### src/rtl/alu_execute_stage_pkg.sv
// Shared constants and types for the 18-bit execute stage.
// Opcode encodings match the decoder.
package alu_execute_stage_pkg;

  localparam int unsigned WIDTH = 18;
  localparam int unsigned REGW  = 4;

  localparam logic [2:0] OP_ADD  = 3'b000;
  localparam logic [2:0] OP_SUB  = 3'b001;
  localparam logic [2:0] OP_AND  = 3'b010;
  localparam logic [2:0] OP_OR   = 3'b011;
  localparam logic [2:0] OP_XOR  = 3'b100;
  localparam logic [2:0] OP_NOT  = 3'b101;
  localparam logic [2:0] OP_PASS = 3'b110;
  localparam logic [2:0] OP_ADDC = 3'b111;

  typedef struct packed {
    logic [WIDTH-1:0] result;
    logic [REGW-1:0]  dest;
    logic             z;
    logic             n;
    logic             c;
    logic             v;
  } entry_t;

  function automatic logic is_arith(input logic [2:0] op);
    return (op == OP_ADD) || (op == OP_SUB) || (op == OP_ADDC);
  endfunction

endpackage

### src/rtl/alu_execute_stage_if.sv
// Operand-in / result-out handshake bundle of the execute stage.
// master = upstream/downstream environment, slave = the stage itself.
interface alu_execute_stage_if;
  import alu_execute_stage_pkg::*;

  logic             In_Valid;
  logic             In_Ready;
  logic [2:0]       Op;
  logic [WIDTH-1:0] A;
  logic [WIDTH-1:0] B;
  logic [REGW-1:0]  Dest;
  logic             Out_Valid;
  logic             Out_Ready;
  logic [WIDTH-1:0] Result;
  logic [REGW-1:0]  Out_Dest;
  logic             Flag_Z;
  logic             Flag_N;
  logic             Flag_C;
  logic             Flag_V;

  modport master (
    output In_Valid, Op, A, B, Dest, Out_Ready,
    input  In_Ready, Out_Valid, Result, Out_Dest, Flag_Z, Flag_N, Flag_C, Flag_V
  );

  modport slave (
    input  In_Valid, Op, A, B, Dest, Out_Ready,
    output In_Ready, Out_Valid, Result, Out_Dest, Flag_Z, Flag_N, Flag_C, Flag_V
  );

endinterface

### src/rtl/alu18_core.sv
// Combinational 18-bit ALU: ripple-carry adder shared by ADD/SUB/ADDC, plus logic ops.
module alu18_core
  import alu_execute_stage_pkg::*;
(
  input  logic [2:0]       op,
  input  logic [WIDTH-1:0] a,
  input  logic [WIDTH-1:0] b,
  input  logic             cin,
  output logic [WIDTH-1:0] result,
  output logic             c,
  output logic             v
);

  logic [WIDTH-1:0] b_eff;
  logic [WIDTH-1:0] sum;
  logic             cy;

  always_comb begin
    b_eff = (op == OP_SUB) ? ~b : b;
    cy    = (op == OP_SUB) ? 1'b1 : ((op == OP_ADDC) ? cin : 1'b0);
    sum   = '0;
    for (int i = 0; i < WIDTH; i++) begin
      sum[i] = a[i] ^ b_eff[i] ^ cy;
      cy     = (a[i] & b_eff[i]) | (cy & (a[i] ^ b_eff[i]));
    end

    result = '0;
    c      = 1'b0;
    v      = 1'b0;
    case (op)
      OP_ADD, OP_SUB, OP_ADDC: begin
        result = sum;
        c      = cy;
        v      = (a[WIDTH-1] == b_eff[WIDTH-1]) & (sum[WIDTH-1] != a[WIDTH-1]);
      end
      OP_AND:  result = a & b;
      OP_OR:   result = a | b;
      OP_XOR:  result = a ^ b;
      OP_NOT:  result = ~a;
      default: result = b;
    endcase
  end

endmodule

### src/rtl/alu_execute_stage.sv
// Registered execute stage: ALU, architectural carry flag and a 2-entry (head + skid) output buffer.
module alu_execute_stage
  import alu_execute_stage_pkg::*;
(
  input logic               C,
  input logic               Reset,
  alu_execute_stage_if.slave bus
);

  entry_t           head_q, head_d, skid_q, skid_d, new_entry;
  logic             head_valid_q, head_valid_d;
  logic             skid_valid_q, skid_valid_d;
  logic             in_ready_q;
  logic             carry_q, carry_d;
  logic             accept, emit;
  logic [WIDTH-1:0] alu_result;
  logic             alu_c, alu_v;

  alu18_core u_core (
    .op     (bus.Op),
    .a      (bus.A),
    .b      (bus.B),
    .cin    (carry_q),
    .result (alu_result),
    .c      (alu_c),
    .v      (alu_v)
  );

  assign accept = bus.In_Valid & in_ready_q;
  assign emit   = head_valid_q & bus.Out_Ready;

  always_comb begin
    new_entry = '{result: alu_result, dest: bus.Dest, z: (alu_result == '0),
                  n: alu_result[WIDTH-1], c: alu_c, v: alu_v};
    head_d       = head_q;
    skid_d       = skid_q;
    head_valid_d = head_valid_q;
    skid_valid_d = skid_valid_q;
    carry_d      = carry_q;

    if (accept && is_arith(bus.Op)) carry_d = alu_c;

    if (!head_valid_q || emit) begin
      if (skid_valid_q) begin
        head_d       = skid_q;
        head_valid_d = 1'b1;
        skid_valid_d = accept;
        if (accept) skid_d = new_entry;
      end else begin
        head_valid_d = accept;
        if (accept) head_d = new_entry;
      end
    end else if (accept) begin
      skid_valid_d = 1'b1;
      skid_d       = new_entry;
    end
  end

  always_ff @(posedge C) begin
    if (Reset) begin
      head_q       <= '0;
      skid_q       <= '0;
      head_valid_q <= 1'b0;
      skid_valid_q <= 1'b0;
      carry_q      <= 1'b0;
      // Ready is already high in the first cycle after reset; the output gate hides it during reset.
      in_ready_q   <= 1'b1;
    end else begin
      head_q       <= head_d;
      skid_q       <= skid_d;
      head_valid_q <= head_valid_d;
      skid_valid_q <= skid_valid_d;
      carry_q      <= carry_d;
      in_ready_q   <= ~skid_valid_d;
    end
  end

  assign bus.In_Ready  = in_ready_q & ~Reset;
  assign bus.Out_Valid = head_valid_q & ~Reset;
  assign bus.Result    = head_q.result;
  assign bus.Out_Dest  = head_q.dest;
  assign bus.Flag_Z    = head_q.z;
  assign bus.Flag_N    = head_q.n;
  assign bus.Flag_C    = head_q.c;
  assign bus.Flag_V    = head_q.v;

endmodule

### src/flat_wrapper.sv
// flat-port wrapper written by rule: the top's interface ports become plain ports
module alu_execute_stage_flat import alu_execute_stage_pkg::*;
  (C, Reset, bus_In_Valid, bus_Op, bus_A, bus_B, bus_Dest, bus_Out_Ready, bus_In_Ready, bus_Out_Valid, bus_Result, bus_Out_Dest, bus_Flag_Z, bus_Flag_N, bus_Flag_C, bus_Flag_V);
  alu_execute_stage_if bus_i ();
  input logic C;
  input logic Reset;
  input wire logic [$bits(bus_i.In_Valid)-1:0] bus_In_Valid;
  input wire logic [$bits(bus_i.Op)-1:0] bus_Op;
  input wire logic [$bits(bus_i.A)-1:0] bus_A;
  input wire logic [$bits(bus_i.B)-1:0] bus_B;
  input wire logic [$bits(bus_i.Dest)-1:0] bus_Dest;
  input wire logic [$bits(bus_i.Out_Ready)-1:0] bus_Out_Ready;
  output wire logic [$bits(bus_i.In_Ready)-1:0] bus_In_Ready;
  output wire logic [$bits(bus_i.Out_Valid)-1:0] bus_Out_Valid;
  output wire logic [$bits(bus_i.Result)-1:0] bus_Result;
  output wire logic [$bits(bus_i.Out_Dest)-1:0] bus_Out_Dest;
  output wire logic [$bits(bus_i.Flag_Z)-1:0] bus_Flag_Z;
  output wire logic [$bits(bus_i.Flag_N)-1:0] bus_Flag_N;
  output wire logic [$bits(bus_i.Flag_C)-1:0] bus_Flag_C;
  output wire logic [$bits(bus_i.Flag_V)-1:0] bus_Flag_V;
  assign bus_i.In_Valid = bus_In_Valid;
  assign bus_i.Op = bus_Op;
  assign bus_i.A = bus_A;
  assign bus_i.B = bus_B;
  assign bus_i.Dest = bus_Dest;
  assign bus_i.Out_Ready = bus_Out_Ready;
  assign bus_In_Ready = bus_i.In_Ready;
  assign bus_Out_Valid = bus_i.Out_Valid;
  assign bus_Result = bus_i.Result;
  assign bus_Out_Dest = bus_i.Out_Dest;
  assign bus_Flag_Z = bus_i.Flag_Z;
  assign bus_Flag_N = bus_i.Flag_N;
  assign bus_Flag_C = bus_i.Flag_C;
  assign bus_Flag_V = bus_i.Flag_V;
  alu_execute_stage u_core (.C(C), .Reset(Reset), .bus(bus_i));
endmodule
### config.mk
export PLATFORM = asap7
export DESIGN_NAME = alu_execute_stage_flat
export DESIGN_NICKNAME = d
export VERILOG_FILES = /design/src/rtl/alu_execute_stage_pkg.sv /design/src/rtl/alu_execute_stage_if.sv /design/src/rtl/alu18_core.sv /design/src/rtl/alu_execute_stage.sv /design/src/flat_wrapper.sv
export SDC_FILE = /design/constraint.sdc
export NUM_CORES = 1
export LEC_CHECK = 0
export BUFFER_PORTS_ARGS = -buffer_cell BUFx2_ASAP7_75t_R
export CORE_ASPECT_RATIO = 1.4
export CORE_MARGIN = 2
export CORE_UTILIZATION = 40
export CORNER = BC
export CTS_CLUSTER_SIZE = 30
export DETAILED_ROUTE_END_ITERATION = 10
export REMOVE_ABC_BUFFERS = 1
export SETUP_SLACK_MARGIN = 40.0
export SYNTH_ARGS = -nofsm -noshare
export SYNTH_HDL_FRONTEND = slang
export SYNTH_SLANG_ARGS = --single-unit
### constraint.sdc
# times in ps, capacitances in fF
create_clock -name C -period 1530 [get_ports C]
set_clock_uncertainty 5 [all_clocks]
set_input_delay 306 -clock C [delete_from_list [all_inputs] [get_ports C]]
set_output_delay 306 -clock C [all_outputs]
set_load 0.5 [all_outputs]
======== Word level (Yosys, flattened, before mapping) ========
Index checks and enable logic that the tools add are counted.
operators by class
  equal/unequal tests ..................... 9
  multiplexer cells ....................... 15
  bitwise logic cells ..................... 102
  reduce and logical (&&, ||, !) cells .... 10
operators by type and width
  kind                                                    number
  two-way mux 26 bit                                      5
  case mux 18 bit (5 select lines)                        1
  bitwise AND 1 bit                                       41
  NOT 18 bit                                              2
  XOR 1 bit                                               36
  bitwise AND 18 bit                                      1
  logical NOT 18 bit                                      1
  two-way mux 18 bit                                      1
  bitwise OR 1 bit                                        18
  bitwise OR 18 bit                                       1
  XOR 18 bit                                              1
  equality test 3 bit (second input constant)             3
  two-way mux 1 bit                                       8
  equality test 3 x 2 -> 1 bit (second input constant)    2
  equality test 3 x 1 -> 1 bit (second input constant)    1
  logical NOT 3 bit                                       1
  logical OR 1 bit                                        3
  OR reduction 3 bit                                      1
  inequality test 2 x 1 -> 1 bit (second input constant)  1
  NOT 1 bit                                               2
  AND reduction 2 bit                                     1
  nonzero test 2 bit                                      1
  equality test 1 bit                                     1
  logical AND 1 bit                                       1
  2 further kinds                                         2
storage, ports and cells
  bits in registers ....................... 56
  input port bits ......................... 47
  word-level logic and storage cells ...... 152

======== Depth between registers and ports, before layout ========
Gate-level depths: netlist (run 1).
  depth after elaboration ................. 44
  gate-level depth with buffers ........... 46
  gate-level depth less buffers ........... 44

======== Modules after synthesis ========
From an unflattened synthesis (run 1), not the netlist that was laid out.
second synthesis, totals
  cell total of the unflattened synthesis .. 592
  area, all modules ....................... 67.112 um^2
modules (own cells, without submodules)
  module             instances  cells each  area an instance (um^2)  seq. area each (um^2)
  alu_execute_stage  1          285         36.260                   15.746
  alu18_core         1          307         30.851                   0.000

======== Least setup slack after synthesis (run 1) ========
No wires, ideal clock.
  path type ............................... input port to flip-flop
  start point ............................. in bus_Op[0]
  end point ............................... reg u_core.head_q (netlist bit u_core.bus.Flag_Z)
  library setup time ...................... 13.8 ps
  arrival time ............................ 1,081.4 ps
  required time ........................... 1,511.2 ps
  setup slack ............................. 429.8 ps
  cell stages on the path ................. 46
  path through ............................ BUFx6f -> BUFx4f -> NAND2x2 -> BUFx2 -> XNOR2x2 -> FAx1 -> INVx1 -> FAx1 -> INVx1 -> FAx1 -> INVx1 -> FAx1 -> INVx1 -> FAx1 -> INVx1 -> FAx1 -> INVx1 -> FAx1 -> [... 10 more ...] -> INVx1 -> FAx1 -> INVx1 -> FAx1 -> INVx1 -> FAx1 -> INVx1 -> FAx1 -> INVx1 -> FAx1 -> FAx1 -> INVx1 -> AO32x1 -> OAI21x1 -> OA211x2 -> OR5x1 -> OR3x1 -> AOI221x1
on the way
  word-level cells in the longest chain between the ends .. 42
  elaborated cells between the ends (all ways) .. 102
  those cells by class .................... eq/ne: 6; mux: 6; bitwise: 87; reduce/logical: 3
RTL lines
  what                                                                        RTL line                                              source
  start, declared                                                             flat_wrapper.sv:8                                     input wire logic [$bits(bus_i.Op)-1:0] bus_Op;
  equality test 3 bit / equality test 3 x 1 -> 1 bit (equally long branches)  alu18_core.sv:20, alu18_core.sv:30, alu18_core.sv:19
  two-way mux 1 bit / two-way mux 18 bit (equally long branches)              alu18_core.sv:20, alu18_core.sv:19
  two-way mux 1 bit / XOR 1 bit (equally long branches)                       alu18_core.sv:20, alu18_core.sv:23, alu18_core.sv:24
  bitwise AND 1 bit                                                           alu18_core.sv:24                                      cy = (a[i] & b_eff[i]) | (cy & (a[i] ^ b_eff[i]));
  bitwise OR 1 bit                                                            alu18_core.sv:24
  bitwise AND 1 bit                                                           alu18_core.sv:24
  bitwise OR 1 bit                                                            alu18_core.sv:24
  bitwise AND 1 bit                                                           alu18_core.sv:24
  [... 26 more ...]                                                           -
  bitwise OR 1 bit                                                            alu18_core.sv:24
  bitwise AND 1 bit                                                           alu18_core.sv:24
  bitwise OR 1 bit                                                            alu18_core.sv:24
  XOR 1 bit                                                                   alu18_core.sv:23                                      sum[i] = a[i] ^ b_eff[i] ^ cy;
  case mux 18 bit (5 select lines) (*)                                        alu18_core.sv:30                                      case (op)
  logical NOT 18 bit (*)                                                      alu_execute_stage.sv:33                               new_entry = '{result: alu_result, dest: bus.Dest, z: (alu_result == '0),
  two-way mux 26 bit (*)                                                      alu_execute_stage.sv:51                               if (accept) head_d = new_entry;
  two-way mux 26 bit (*)                                                      alu_execute_stage.sv:44                               if (skid_valid_q) begin
  end signal, assigned                                                        alu_execute_stage.sv:61                               head_q <= '0;
  end signal, assigned                                                        alu_execute_stage.sv:69                               head_q <= head_d;
  end, declared                                                               alu_execute_stage.sv:10                               entry_t head_q, head_d, skid_q, skid_d, new_entry;
Mark *: on every way between the ends. The rest lies on a longest branch, timed or not. The select of a mux whose other input is x is not followed.
A chain may end at the register's enable or synchronous reset.

======== Worst setup path after layout (run 1) ========
  start point ............................. in bus_Op[2]
  end point ............................... reg u_core.head_q (netlist bit u_core.bus.Flag_Z)
Same word-level chain as after synthesis.

==> results by group, run 1 <==
Run status
  – Outcome: finished, final reports clean

STA
  – Setup Total Neg Slack: 0 ps
  – Count of final max-slew check failures: 0
  – Final Cycle Share: 82.1%
  – Final count of hold timing violations: 0
  – RSZ-0062 raised after global routing: false
  – Final worst path period need: 1256 ps
  – Setup violation total in the final timing report: 0
  – Slew headroom: 32.2%
  – Actual slew at the worst max-slew pin: 217 ps
  – Hold_ws: 35.1 ps
  – Peak clock frequency supported by timing: 0.796 GHz

Drt
  – DRC: 0
  – DRT M2 WL: 521 um
  – WL final: 1.46 mm
  – First-pass detailed-route iteration total: 4
  – Post-DR vias/cell: 7.42
  – Post-detailed-route wirelength per cell: 2.23 um
  – Uppermost signal routing layer after detailed routing: M5
  – Detailed Route Iter0 Violations: 117
  – Post-route ant nets: 0
  – Routed length on M3: 738 um
  – Wire length on M4: 121 um
  – Total via count after detailed routing: 4857

Yosys
  – Number of standard cells after synthesis: 507
  – Commonest cells in the netlist: INVx1 (84), OA211x2 (59), DFFHQNx1 (54)
  – Post-synth cell types: 36
  – Mean Syn Cell Area: 0.124 um2
  – Post-synth top flop: DFFHQNx1
  – Synth Register Bits: 54
  – Top cell type by total area after synthesis: DFFHQNx1
  – Share of synthesized registers carrying an async set or reset: 0%
  – Top-area cell type share of the netlist area: 25.0%
  – Total standard cell area after synthesis: 63.0 um2
  – Biggest area contributors in the synthesized netlist: DFFHQNx1 (25%), OA211x2 (11%), AOI211x1 (8.0%), FAx1 (5.8%), INVx1 (5.8%)
  – Sequential element share of the synthesized area: 25.0%
  – Most numerous cell in the Yosys netlist: INVx1
  – Number of warnings printed during yosys synthesis: 1

Global route
  – GRT overflow: 0
  – GRT Total Usage: 6.25%
  – Pin count of the biggest net entering global routing: 46
  – Wire length of the first global-routing pass: 2.29 mm
  – Vias in the first global route: 4497

Worst setup path
  – Maximum fanout along the worst path: 44
  – Library cell appearing most often on the critical path: FAx1
  – Worst r2r path cells: 44
  – Data arrival time of the critical path: 1285 ps
  – Kind of start point of the critical path: input pin
  – Origin of the critical flop-to-flop path: u_core.carry_q
  – Crit path launch: bus_Op[2]
  – Category of the worst setup path capture point: flop
  – Critical path's largest stage delay: 101 ps
  – Worst EP required: 1559 ps
  – Category of the most critical setup path: input pin to flop
  – Slowest cell on crit path: NOR2x1

Clocking
  – Hold buffers post-CTS: 0
  – TritonCTS Sinks: 54
  – Clock buffer depth: 2
  – CTS root buf: BUFx4
  – Insertion delay to the later sink of the worst-skew pair: 45 ps
  – Number of buffers added by the clock tree synthesis step: 5
  – Number of gates given a new drive strength after cts: 0
  – Htree depth: 2
  – Worst-path clk slew: 24 ps
  – Post-CTS Setup Inserts: 0
  – CTS tree: done

Die
  – I/O pin cnt: 75
  – Initial core utilization: 41.1%
  – Floorplan die area: 275 um2
  – Core Box Area: 154 um2
  – Total number of placement rows: 54
  – Y dimension of the die: 18.9 um
  – Die boundary width: 14.6 um

Cells and area
  – Number of standard cells in the layout, taps in and fillers out: 655
  – Antenna Cells: 0
  – Final #Nets: 611
  – Synthesis-to-finish area growth: 9.55%
  – Count of filler cells inserted in the layout: 830
  – Fraction of final layout cells with drive strength greater than 1: 39.9%
  – Multi-input gate area in the final layout: 39.6 um2
  – Area taken by flip-flops and latches: 15.7 um2

Power
  – PwrDens: 2320 nW/um2
  – Leakage power: 0.0392 uW
  – Worst IR drop on VDD: 0.692 mV

Hold path
  – Min-delay src: u_core.skid_q[23]
  – Hold-critical path depth: 1
  – HP Class: flop to flop

Place
  – Final GP Congestion: 0.578
  – HPWL Detailed: 1.07 mm
  – Inst Count DP: 647
  – Port buffer count: 74

Job
  – Count of max-cap constraint violations: 0
==> per-stage QoR <==
step                cell area, um2  worst slack, ps  utilization, %  total power [uW]
global route                  69.1              223            45.0               165
global placement              67.9              244            44.2               124
floorplan                     59.3              406               -               108
detailed placement            67.9              227            44.2               125
CTS                           69.1              271            45.0               161
finish                        69.1              274            45.0               160
==> placed cells by master, fill, tap and decap left out, types with 18 or more instances in the layout <==
cell / Yosys / final
XNOR2x2: 18 / 18
FAx1: 18 / 18
OA21x2: 31 / 31
BUFx2: 28 / 74
OA211x2: 59 / 59
INVx1: 84 / 84
DFFHQNx1: 54 / 54
NAND2x1: 27 / 27
AOI211x1: 29 / 29
==> critical path: cells and delay by family <==
kind	cells	cell delay [ps]
adders and majority gates	18	359
and+or+nand+nor	4	232
AOI/OAI and AO/OA	4	75
buffers and inverters	18	263
xor gates and xnor gates	1	37
==> metal layers <==
layer	vias up	global-route usage [%]
M1	1826	-
M2	2712	13.3
M3	268	12.9
M4	51	1.48
M5	0	2.59
M6	0	0
M7	-	0
==> path summary, 6_finish.rpt <==
kind | end | slack (ps)
worst max-delay path | u_core.bus.Flag_Z | 274
worst max register to register | u_core.bus.Flag_Z | 730
worst min-delay path | u_core.skid_q[23] | 35
worst min register to register | u_core.skid_q[23] | 35
==> registers in the layout, indices dropped and copies added (netlist names) <==
signal	cells
u_core.bus.Result	17
u_core.bus.Flag_N	1
u_core.bus.Flag_C	1
u_core.skid_q	25
u_core.bus.Out_Dest	4
u_core.bus.Flag_V	1
u_core.carry_q	1
u_core.head_valid_q	1
u_core.in_ready_q	1
u_core.bus.Flag_Z	1
u_core.skid_valid_q	1
==> kinds of logic after synthesis <==
kind of cell	after synthesis	synth area share (%)
AOI/OAI and AO/OA	195	38.7
buffers and inverters	130	12.1
and+or+nand+nor	86	12.5
DFF	54	25.0
adders and majority gates	24	7.08
xor gates and xnor gates	18	4.58
==> power by group <==
| group | total (uW) | switching (uW) | internal (uW) |
|---|---|---|---|
| registers | 62.0 | 2.87 | 59.2 |
| logic | 60.1 | 31.3 | 28.8 |
| clock network | 37.8 | 19.0 | 18.8 |
==> final cells by class <==
type                            count  area share [%]
Timing Repair Buffer               75            7.94
Multi-Input combinational cell    323            57.4
Tap cell                          108            4.56
Clock buffer                        7            1.54
Inverter                           87            5.59
Sequential cell                    54            22.8
Clock inverter                      1           0.169
Power figures use the tool's default switching activity.
==> inputs of run 2 (changes only) <==
--- a/config.mk
+++ b/config.mk
@@ -5,6 +5,7 @@
 export SDC_FILE = /design/constraint.sdc
 export NUM_CORES = 1
 export LEC_CHECK = 0
+export ABC_AREA = 1
 export BUFFER_PORTS_ARGS = -buffer_cell BUFx2_ASAP7_75t_R
 export CORE_ASPECT_RATIO = 1.4
 export CORE_MARGIN = 2
==> constraint.sdc (replaced) <==
# times in ps, capacitances in fF
create_clock -name C -period 1100 [get_ports C]
set_clock_uncertainty 5 [all_clocks]
set_input_delay 220 -clock C [delete_from_list [all_inputs] [get_ports C]]
set_output_delay 220 -clock C [all_outputs]
set_load 0.5 [all_outputs]
==> results by group, run 2 <==
Clocking
  – CTS tree: done
  – Number of gates given a new drive strength after cts: 0 (unchanged)
  – Number of buffers added by the clock tree synthesis step: 5 (unchanged)
  – TritonCTS Sinks: 54 (unchanged)
  – Clock buffer depth: 2 (unchanged)
  – CTS root buf: BUFx4
  – Worst-path clk slew: 20 ps (-4 ps)
  – Htree depth: 2 (unchanged)
  – Insertion delay to the later sink of the worst-skew pair: 44 ps (about the same)
  – Post-CTS Setup Inserts: 0 (unchanged)
  – Hold buffers post-CTS: 0 (unchanged)

Cells and area
  – Register with the most flip-flops: u_core.skid_q
  – Antenna Cells: 0 (unchanged)
  – Top library cells by usage in the layout, fill and taps aside: INVx1 (85), NAND2x1 (74), BUFx2 (74)
  – Number of standard cells in the layout, taps in and fillers out: 734 (+12%)
  – Final #Nets: 687 (+12%)
  – Most common cell after layout, fill and taps aside: INVx1
  – Share of the core filled with cells: 45.3% (+0.32 points)
  – Fraction of final layout cells with drive strength greater than 1: 29.9% (-10 points)
  – Synthesis-to-finish area growth: 10.2%
  – Max reg flops: 25 (unchanged)
  – Count of filler cells inserted in the layout: 885 (+6.6%)

STA
  – Final worst path period need: 985 ps
  – Slew headroom: 43.7% (+11 points)
  – Setup violation total in the final timing report: 0 (unchanged)
  – RSZ-0062 raised after global routing: false
  – Final count of hold timing violations: 0 (unchanged)
  – Peak clock frequency supported by timing: 1.02 GHz
  – Count of final max-slew check failures: 0 (unchanged)
  – Setup Total Neg Slack: 0 ps (unchanged)
  – Actual slew at the worst max-slew pin: 180 ps (-36.8 ps)
  – Final Cycle Share: 89.6%

Power
  – Worst IR drop on VDD: 1.55 mV (+120%)
  – PwrDens: 2950 nW/um2 (+27%)
  – Leakage power: 0.0441 uW (+12%)

Worst setup path
  – Maximum fanout along the worst path: 18 (-59%)
  – Critical path's largest stage delay: 51 ps (-51 ps)
  – Slowest cell on crit path: FAx1
  – Kind of start point of the critical path: input pin
  – Worst EP required: 1126 ps (-432 ps)
  – Library cell appearing most often on the critical path: FAx1
  – Category of the worst setup path capture point: flop
  – Data arrival time of the critical path: 1012 ps (-273 ps)
  – Category of the most critical setup path: input pin to flop

Hold path
  – HP Class: flop to flop

Global route
  – Vias in the first global route: 4579 (+1.8%)
  – GRT Total Usage: 6.12% (-0.13 points)
  – Pin count of the biggest net entering global routing: 43 (-6.5%)
  – Wire length of the first global-routing pass: 2.37 mm (+3.2%)
  – GRT overflow: 0 (unchanged)

Drt
  – Post-detailed-route wirelength per cell: 2.01 um (-9.7%)
  – First-pass detailed-route iteration total: 4 (unchanged)
  – DRC: 0 (unchanged)
  – Total via count after detailed routing: 4726 (-2.7%)
  – Post-route ant nets: 0 (unchanged)
  – Post-DR vias/cell: 6.44 (-13%)
  – WL final: 1.48 mm (+1.2%)
  – Detailed Route Iter0 Violations: 61 (-48%)

Die
  – Die boundary width: 15.0 um (+2.7%)
  – Floorplan die area: 291 um2 (+5.7%)
  – Y dimension of the die: 19.4 um (+2.9%)
  – I/O pin cnt: 75 (unchanged)
  – Initial core utilization: 41.1% (+0.043 points)
  – Core Box Area: 165 um2 (+7.4%)
  – Total number of placement rows: 56 (+3.7%)

Yosys
  – Most numerous cell in the Yosys netlist: INVx1
  – Commonest cells in the netlist: INVx1 (85), NAND2x1 (74), NOR2x1 (61)
  – Top cell type by total area after synthesis: DFFHQNx1
  – Synth Register Bits: 54 (unchanged)
  – Total standard cell area after synthesis: 67.8 um2 (+7.5%)
  – Number of warnings printed during yosys synthesis: 1 (unchanged)
  – Share of synthesized registers carrying an async set or reset: 0% (unchanged)
  – Top-area cell type share of the netlist area: 23.2% (-1.8 points)
  – Post-synth cell types: 30 (-17%)
  – Sequential element share of the synthesized area: 23.2% (-1.8 points)
  – Mean Syn Cell Area: 0.119 um2 (-4.2%)
  – Biggest area contributors in the synthesized netlist: DFFHQNx1 (23%), NAND2x1 (9.5%), NOR2x1 (7.9%), AOI21x1 (5.5%), INVx1 (5.5%)
  – Post-synth top flop: DFFHQNx1
  – Number of standard cells after synthesis: 569 (+12%)

Run status
  – Outcome: finished, final reports clean

Place
  – Final GP Congestion: 0.552 (-4.6%)
  – Inst Count DP: 727 (+12%)
  – Port buffer count: 74 (unchanged)
  – HPWL Detailed: 1.17 mm (+9.6%)

Job
  – Count of max-cap constraint violations: 0 (unchanged)
run 2: changes by cell type in the layout (fill, tap and decap cells not counted), sizes merged, moves of 13 or more:
cell and delta:
AO32 -17, AOI21 +23, AOI211 -27, NAND2 +51
NAND3 +20, NOR2 +46, OA211 -36, OAI21 +20
OR3 -16, XNOR2 -13, XOR2 +19
run 2: metrics by stage:
stage | instance area (um2) | setup WS [ps] | total power [uW] | hold slack, ps
after floorplan | 65.1 | 108 | 165 | 33.8
after global placement | 74.0 | 81.5 | 186 | 35.8
after detailed placement | 74.0 | 64.7 | 187 | 35.7
after CTS | 74.7 | 113 | 222 | 35.9
after global routing | 74.7 | 69.7 | 229 | 39.0
final | 74.7 | 115 | 221 | 35.9
run 2: final cells by class:
type                       instances  area (um2)  area share (%)
timing repair buffer              77        5.66            7.57
clock buffer                       6       0.627           0.839
inverter                          87        3.86            5.17
tap                              112        3.27            4.37
sequential                        54        15.7            21.1
clock inverter                     1      0.0729          0.0976
multi-input combinational        397        45.5            60.9
run 2: path summary, 6_finish.rpt:
check                                          to         startpoint  slack [ps]  depth (start not counted)
worst max-delay path            u_core.bus.Flag_Z          bus_Op[0]         115                         48
worst min-delay path            u_core.bus.Flag_V  u_core.bus.Flag_V          36                          1
worst max register to register  u_core.bus.Flag_Z     u_core.carry_q         346                         46
worst min register to register  u_core.bus.Flag_V  u_core.bus.Flag_V          36                          1
run 2: cell families (layout without fill, tap and decap cells):
kind of cell / count (synthesis) / in the layout / share of synthesized area (%)
flops: 54 / 54 / 23.2
xor+xnor: 24 / 24 / 5.68
buf+inv: 118 / 171 / 9.68
fa+ha+maj: 18 / 18 / 5.42
compound gates: 158 / 158 / 26.3
simple gates: 197 / 197 / 29.7
run 2: where the power goes:
group | internal [uW] | total, uW | switching (uW)
sequential | 82.6 | 85.4 | 2.77
clock | 13.7 | 37.0 | 23.3
combinational | 41.4 | 98.2 | 56.8
total | 138 | 221 | 82.9
run 2: routing by layer:
metal | vias to the layer above | global-route usage [%] | routed length, um
M7 | - | 0 | 0
M6 | 0 | 0 | 0
M5 | 0 | 2.26 | 70
M4 | 45 | 1.31 | 90
M3 | 195 | 13.3 | 770
M2 | 2583 | 12.6 | 547
M1 | 1903 | - | -
run 2: worst max-delay path, delay by kind of cell:
family          cells  cell delay [ps]
compound gates      3               37
buf+inv            19              282
simple gates        8              103
fa+ha+maj          18              361
==> inputs of run 3 (changes only) <==
--- a/config.mk
+++ b/config.mk
@@ -17,4 +17,6 @@
 export SETUP_SLACK_MARGIN = 40.0
 export SYNTH_ARGS = -nofsm -noshare
 export SYNTH_HDL_FRONTEND = slang
+export SYNTH_HIERARCHICAL = 1
+export SYNTH_MINIMUM_KEEP_SIZE = 0
 export SYNTH_SLANG_ARGS = --single-unit
==> results by group, run 3 <==
Run status
  – Outcome: finished, final reports clean

Drt
  – First-pass detailed-route iteration total: 4 (unchanged)
  – DRC: 0 (unchanged)
  – Post-detailed-route wirelength per cell: 1.83 um (-9.1%)
  – WL final: 1.30 mm (-12%)
  – Post-DR vias/cell: 6.34 (-1.5%)
  – Detailed Route Iter0 Violations: 75 (+23%)
  – Total via count after detailed routing: 4503 (-4.7%)
  – Post-route ant nets: 0 (unchanged)

Hold path
  – Worst-case hold path end point: u_core/bus.Result[5]
  – HP Class: flop to flop
  – Min-delay src: u_core/bus.Result[5]
  – Hold-critical path depth: 1 (unchanged)

Yosys
  – Number of warnings printed during yosys synthesis: 34 (+33)
  – Sequential element share of the synthesized area: 23.9% (+0.65 points)
  – Commonest cells in the netlist: INVx1 (70), AOI21x1 (61), NOR2x1 (61)
  – Top cell type by total area after synthesis: DFFHQNx1
  – Total standard cell area after synthesis: 65.9 um2 (-2.7%)
  – Biggest area contributors in the synthesized netlist: DFFHQNx1 (24%), AOI21x1 (11%), NOR2x1 (8.1%), AO21x1 (6.4%), OAI21x1 (5.7%)
  – Number of standard cells after synthesis: 550 (-3.3%)
  – Synth Register Bits: 54 (unchanged)
  – Top-area cell type share of the netlist area: 23.9% (+0.65 points)
  – Most numerous cell in the Yosys netlist: INVx1
  – Mean Syn Cell Area: 0.120 um2 (+0.63%)
  – Share of synthesized registers carrying an async set or reset: 0% (unchanged)
  – Post-synth top flop: DFFHQNx1
  – Post-synth cell types: 32 (+6.7%)

Cells and area
  – Final #Nets: 663 (-3.5%)
  – Fraction of final layout cells with drive strength greater than 1: 26.7% (-3.2 points)
  – Synthesis-to-finish area growth: 9.33%
  – Most common cell after layout, fill and taps aside: BUFx2
  – Max reg flops: 25 (unchanged)
  – Register with the most flip-flops: u_core/skid_q
  – Top library cells by usage in the layout, fill and taps aside: BUFx2 (74), INVx1 (70), NOR2x1 (61), AOI21x1 (61), DFFHQNx1 (54)
  – Antenna Cells: 0 (unchanged)

Global route
  – Wire length of the first global-routing pass: 2.13 mm (-9.9%)
  – Highest-utilization routing layer at the global route stage: M2
  – M4 routing resource usage after global routing: 1.40% (+0.094 points)
  – GR Util M2: 11.7% (-0.89 points)
  – Routing usage on M3: 11.5% (-1.8 points)
  – GRT overflow: 0 (unchanged)
  – Pin count of the biggest net entering global routing: 54 (+26%)
  – GRT Total Usage: 5.58% (-0.54 points)
  – Vias in the first global route: 4363 (-4.7%)

Power
  – Worst IR drop on VDD: 1.28 mV (-18%)
  – PwrDens: 3230 nW/um2 (+9.3%)
  – Leakage power: 0.0417 uW (-5.6%)
  – Final total power: 233 uW (+5.5%)

Clocking
  – Insertion delay to the later sink of the worst-skew pair: 44 ps (about the same)
  – Number of buffers added by the clock tree synthesis step: 5 (unchanged)
  – Number of gates given a new drive strength after cts: 0 (unchanged)
  – Post-CTS Setup Inserts: 0 (unchanged)
  – Clock buffer depth: 2 (unchanged)
  – Htree depth: 2 (unchanged)
  – TritonCTS Sinks: 54 (unchanged)
  – CTS root buf: BUFx4
  – Worst-path clk slew: 22 ps (+2 ps)
  – CTS tree: done
  – Hold buffers post-CTS: 0 (unchanged)

STA
  – Peak clock frequency supported by timing: 1.00 GHz (-1.1%)
  – RSZ-0062 raised after global routing: false
  – Final count of hold timing violations: 0 (unchanged)
  – Setup Total Neg Slack: 0 ps (unchanged)
  – Actual slew at the worst max-slew pin: 158 ps (-22.3 ps)
  – Slew headroom: 50.7% (+7.0 points)
  – Setup violation total in the final timing report: 0 (unchanged)
  – Count of final max-slew check failures: 0 (unchanged)
  – Final worst path period need: 996 ps (+10.5 ps)
  – Final Cycle Share: 90.5% (+0.95 points)

Worst setup path
  – Critical path's largest stage delay: 48 ps (-2 ps)
  – Library cell appearing most often on the critical path: FAx1
  – Slowest cell on crit path: FAx1
  – Origin of the critical flop-to-flop path: u_core/carry_q
  – Maximum fanout along the worst path: 24 (+6)
  – Category of the most critical setup path: input pin to flop
  – Worst r2r path cells: 43 (-6.5%)
  – Data arrival time of the critical path: 1025 ps (+13 ps)
  – Register-to-Register Setup Slack: 349 ps (+4 ps)
  – Kind of start point of the critical path: input pin
  – Category of the worst setup path capture point: flop
  – Worst EP required: 1129 ps (+3 ps)
  – RR Endpoint: u_core/bus.Flag_Z

Die
  – Total number of placement rows: 55 (-1.8%)
  – Y dimension of the die: 19.2 um (-1.1%)
  – Initial core utilization: 41.3% (+0.22 points)
  – Die boundary width: 14.9 um (-1.0%)
  – Core Box Area: 160 um2 (-3.2%)
  – I/O pin cnt: 75 (unchanged)
  – Floorplan die area: 285 um2 (-2.1%)

Place
  – Port buffer count: 74 (unchanged)
  – HPWL Detailed: 1.01 mm (-14%)
  – Final GP Congestion: 0.540 (-2.1%)

Job
  – Count of max-cap constraint violations: 0 (unchanged)
run 3: metal layers:
| layer | share of wire, % | vias to the layer above | wire length (um) |
|---|---|---|---|
| M1 | - | 1868 | - |
| M3 | 49 | 175 | 641 |
| M6 | 0 | 0 | 0 |
| M4 | 6.6 | 50 | 86 |
| M5 | 6.2 | 2 | 81 |
| M7 | 0 | - | 0 |
| M2 | 38 | 2408 | 490 |
run 3: power by group:
| part | switching, uW | internal (uW) |
|---|---|---|
| clock network | 24.3 | 31.3 |
| logic | 50.8 | 38.1 |
| registers | 5.13 | 82.9 |
| total | 80.2 | 152 |
run 3: how the worst max path moves through the flow:
stage,start,to,cells after the start
after floorplan,bus_Op[0],u_core/bus.Flag_Z,44
after global placement,bus_Op[1],u_core/bus.Flag_Z,44
after detailed placement,bus_Op[1],u_core/bus.Flag_Z,44
after CTS,bus_Op[1],u_core/bus.Flag_Z,44
after global routing,bus_Op[1],u_core/bus.Flag_Z,44
final,bus_Op[1],u_core/bus.Flag_Z,44
run 3: per-stage QoR:
stage	area (um2)	hold slack (ps)	setup WS, ps	utilization (%)	cells
after floorplan	62.1	30.2	146	-	517
after global placement	70.8	31.0	70.8	44.4	702
after detailed placement	70.8	31.2	56.4	44.4	702
after CTS	72.1	31.6	104	45.2	710
after global routing	72.1	32.3	55.0	45.2	710
final	72.1	31.2	104	45.2	710
run 3: worst max-delay path: cells and delay by family:
family	cells	cell delay, ps
XOR/XNOR	1	35
AND/OR/NAND/NOR	7	120
buffers and inverters	17	258
AO/OA/AOI/OAI	2	26
adder cells (fa/ha/maj)	17	351
run 3: cell type report:
class / count / area (um2)
inverters: 77 / 3.62
well taps: 110 / 3.21
multi-input cells: 386 / 42.7
flip-flops and latches: 54 / 15.7
clock buffers: 8 / 1.30
fillers: 886 / 87.5
repair buffers: 75 / 5.48
run 3: kinds of logic after synthesis:
group           share of synthesized area [%]
simple gates                             22.2
xor+xnor                                 4.13
compound gates                           33.2
buf+inv                                  11.3
fa+ha+maj                                5.26
flops                                    23.9
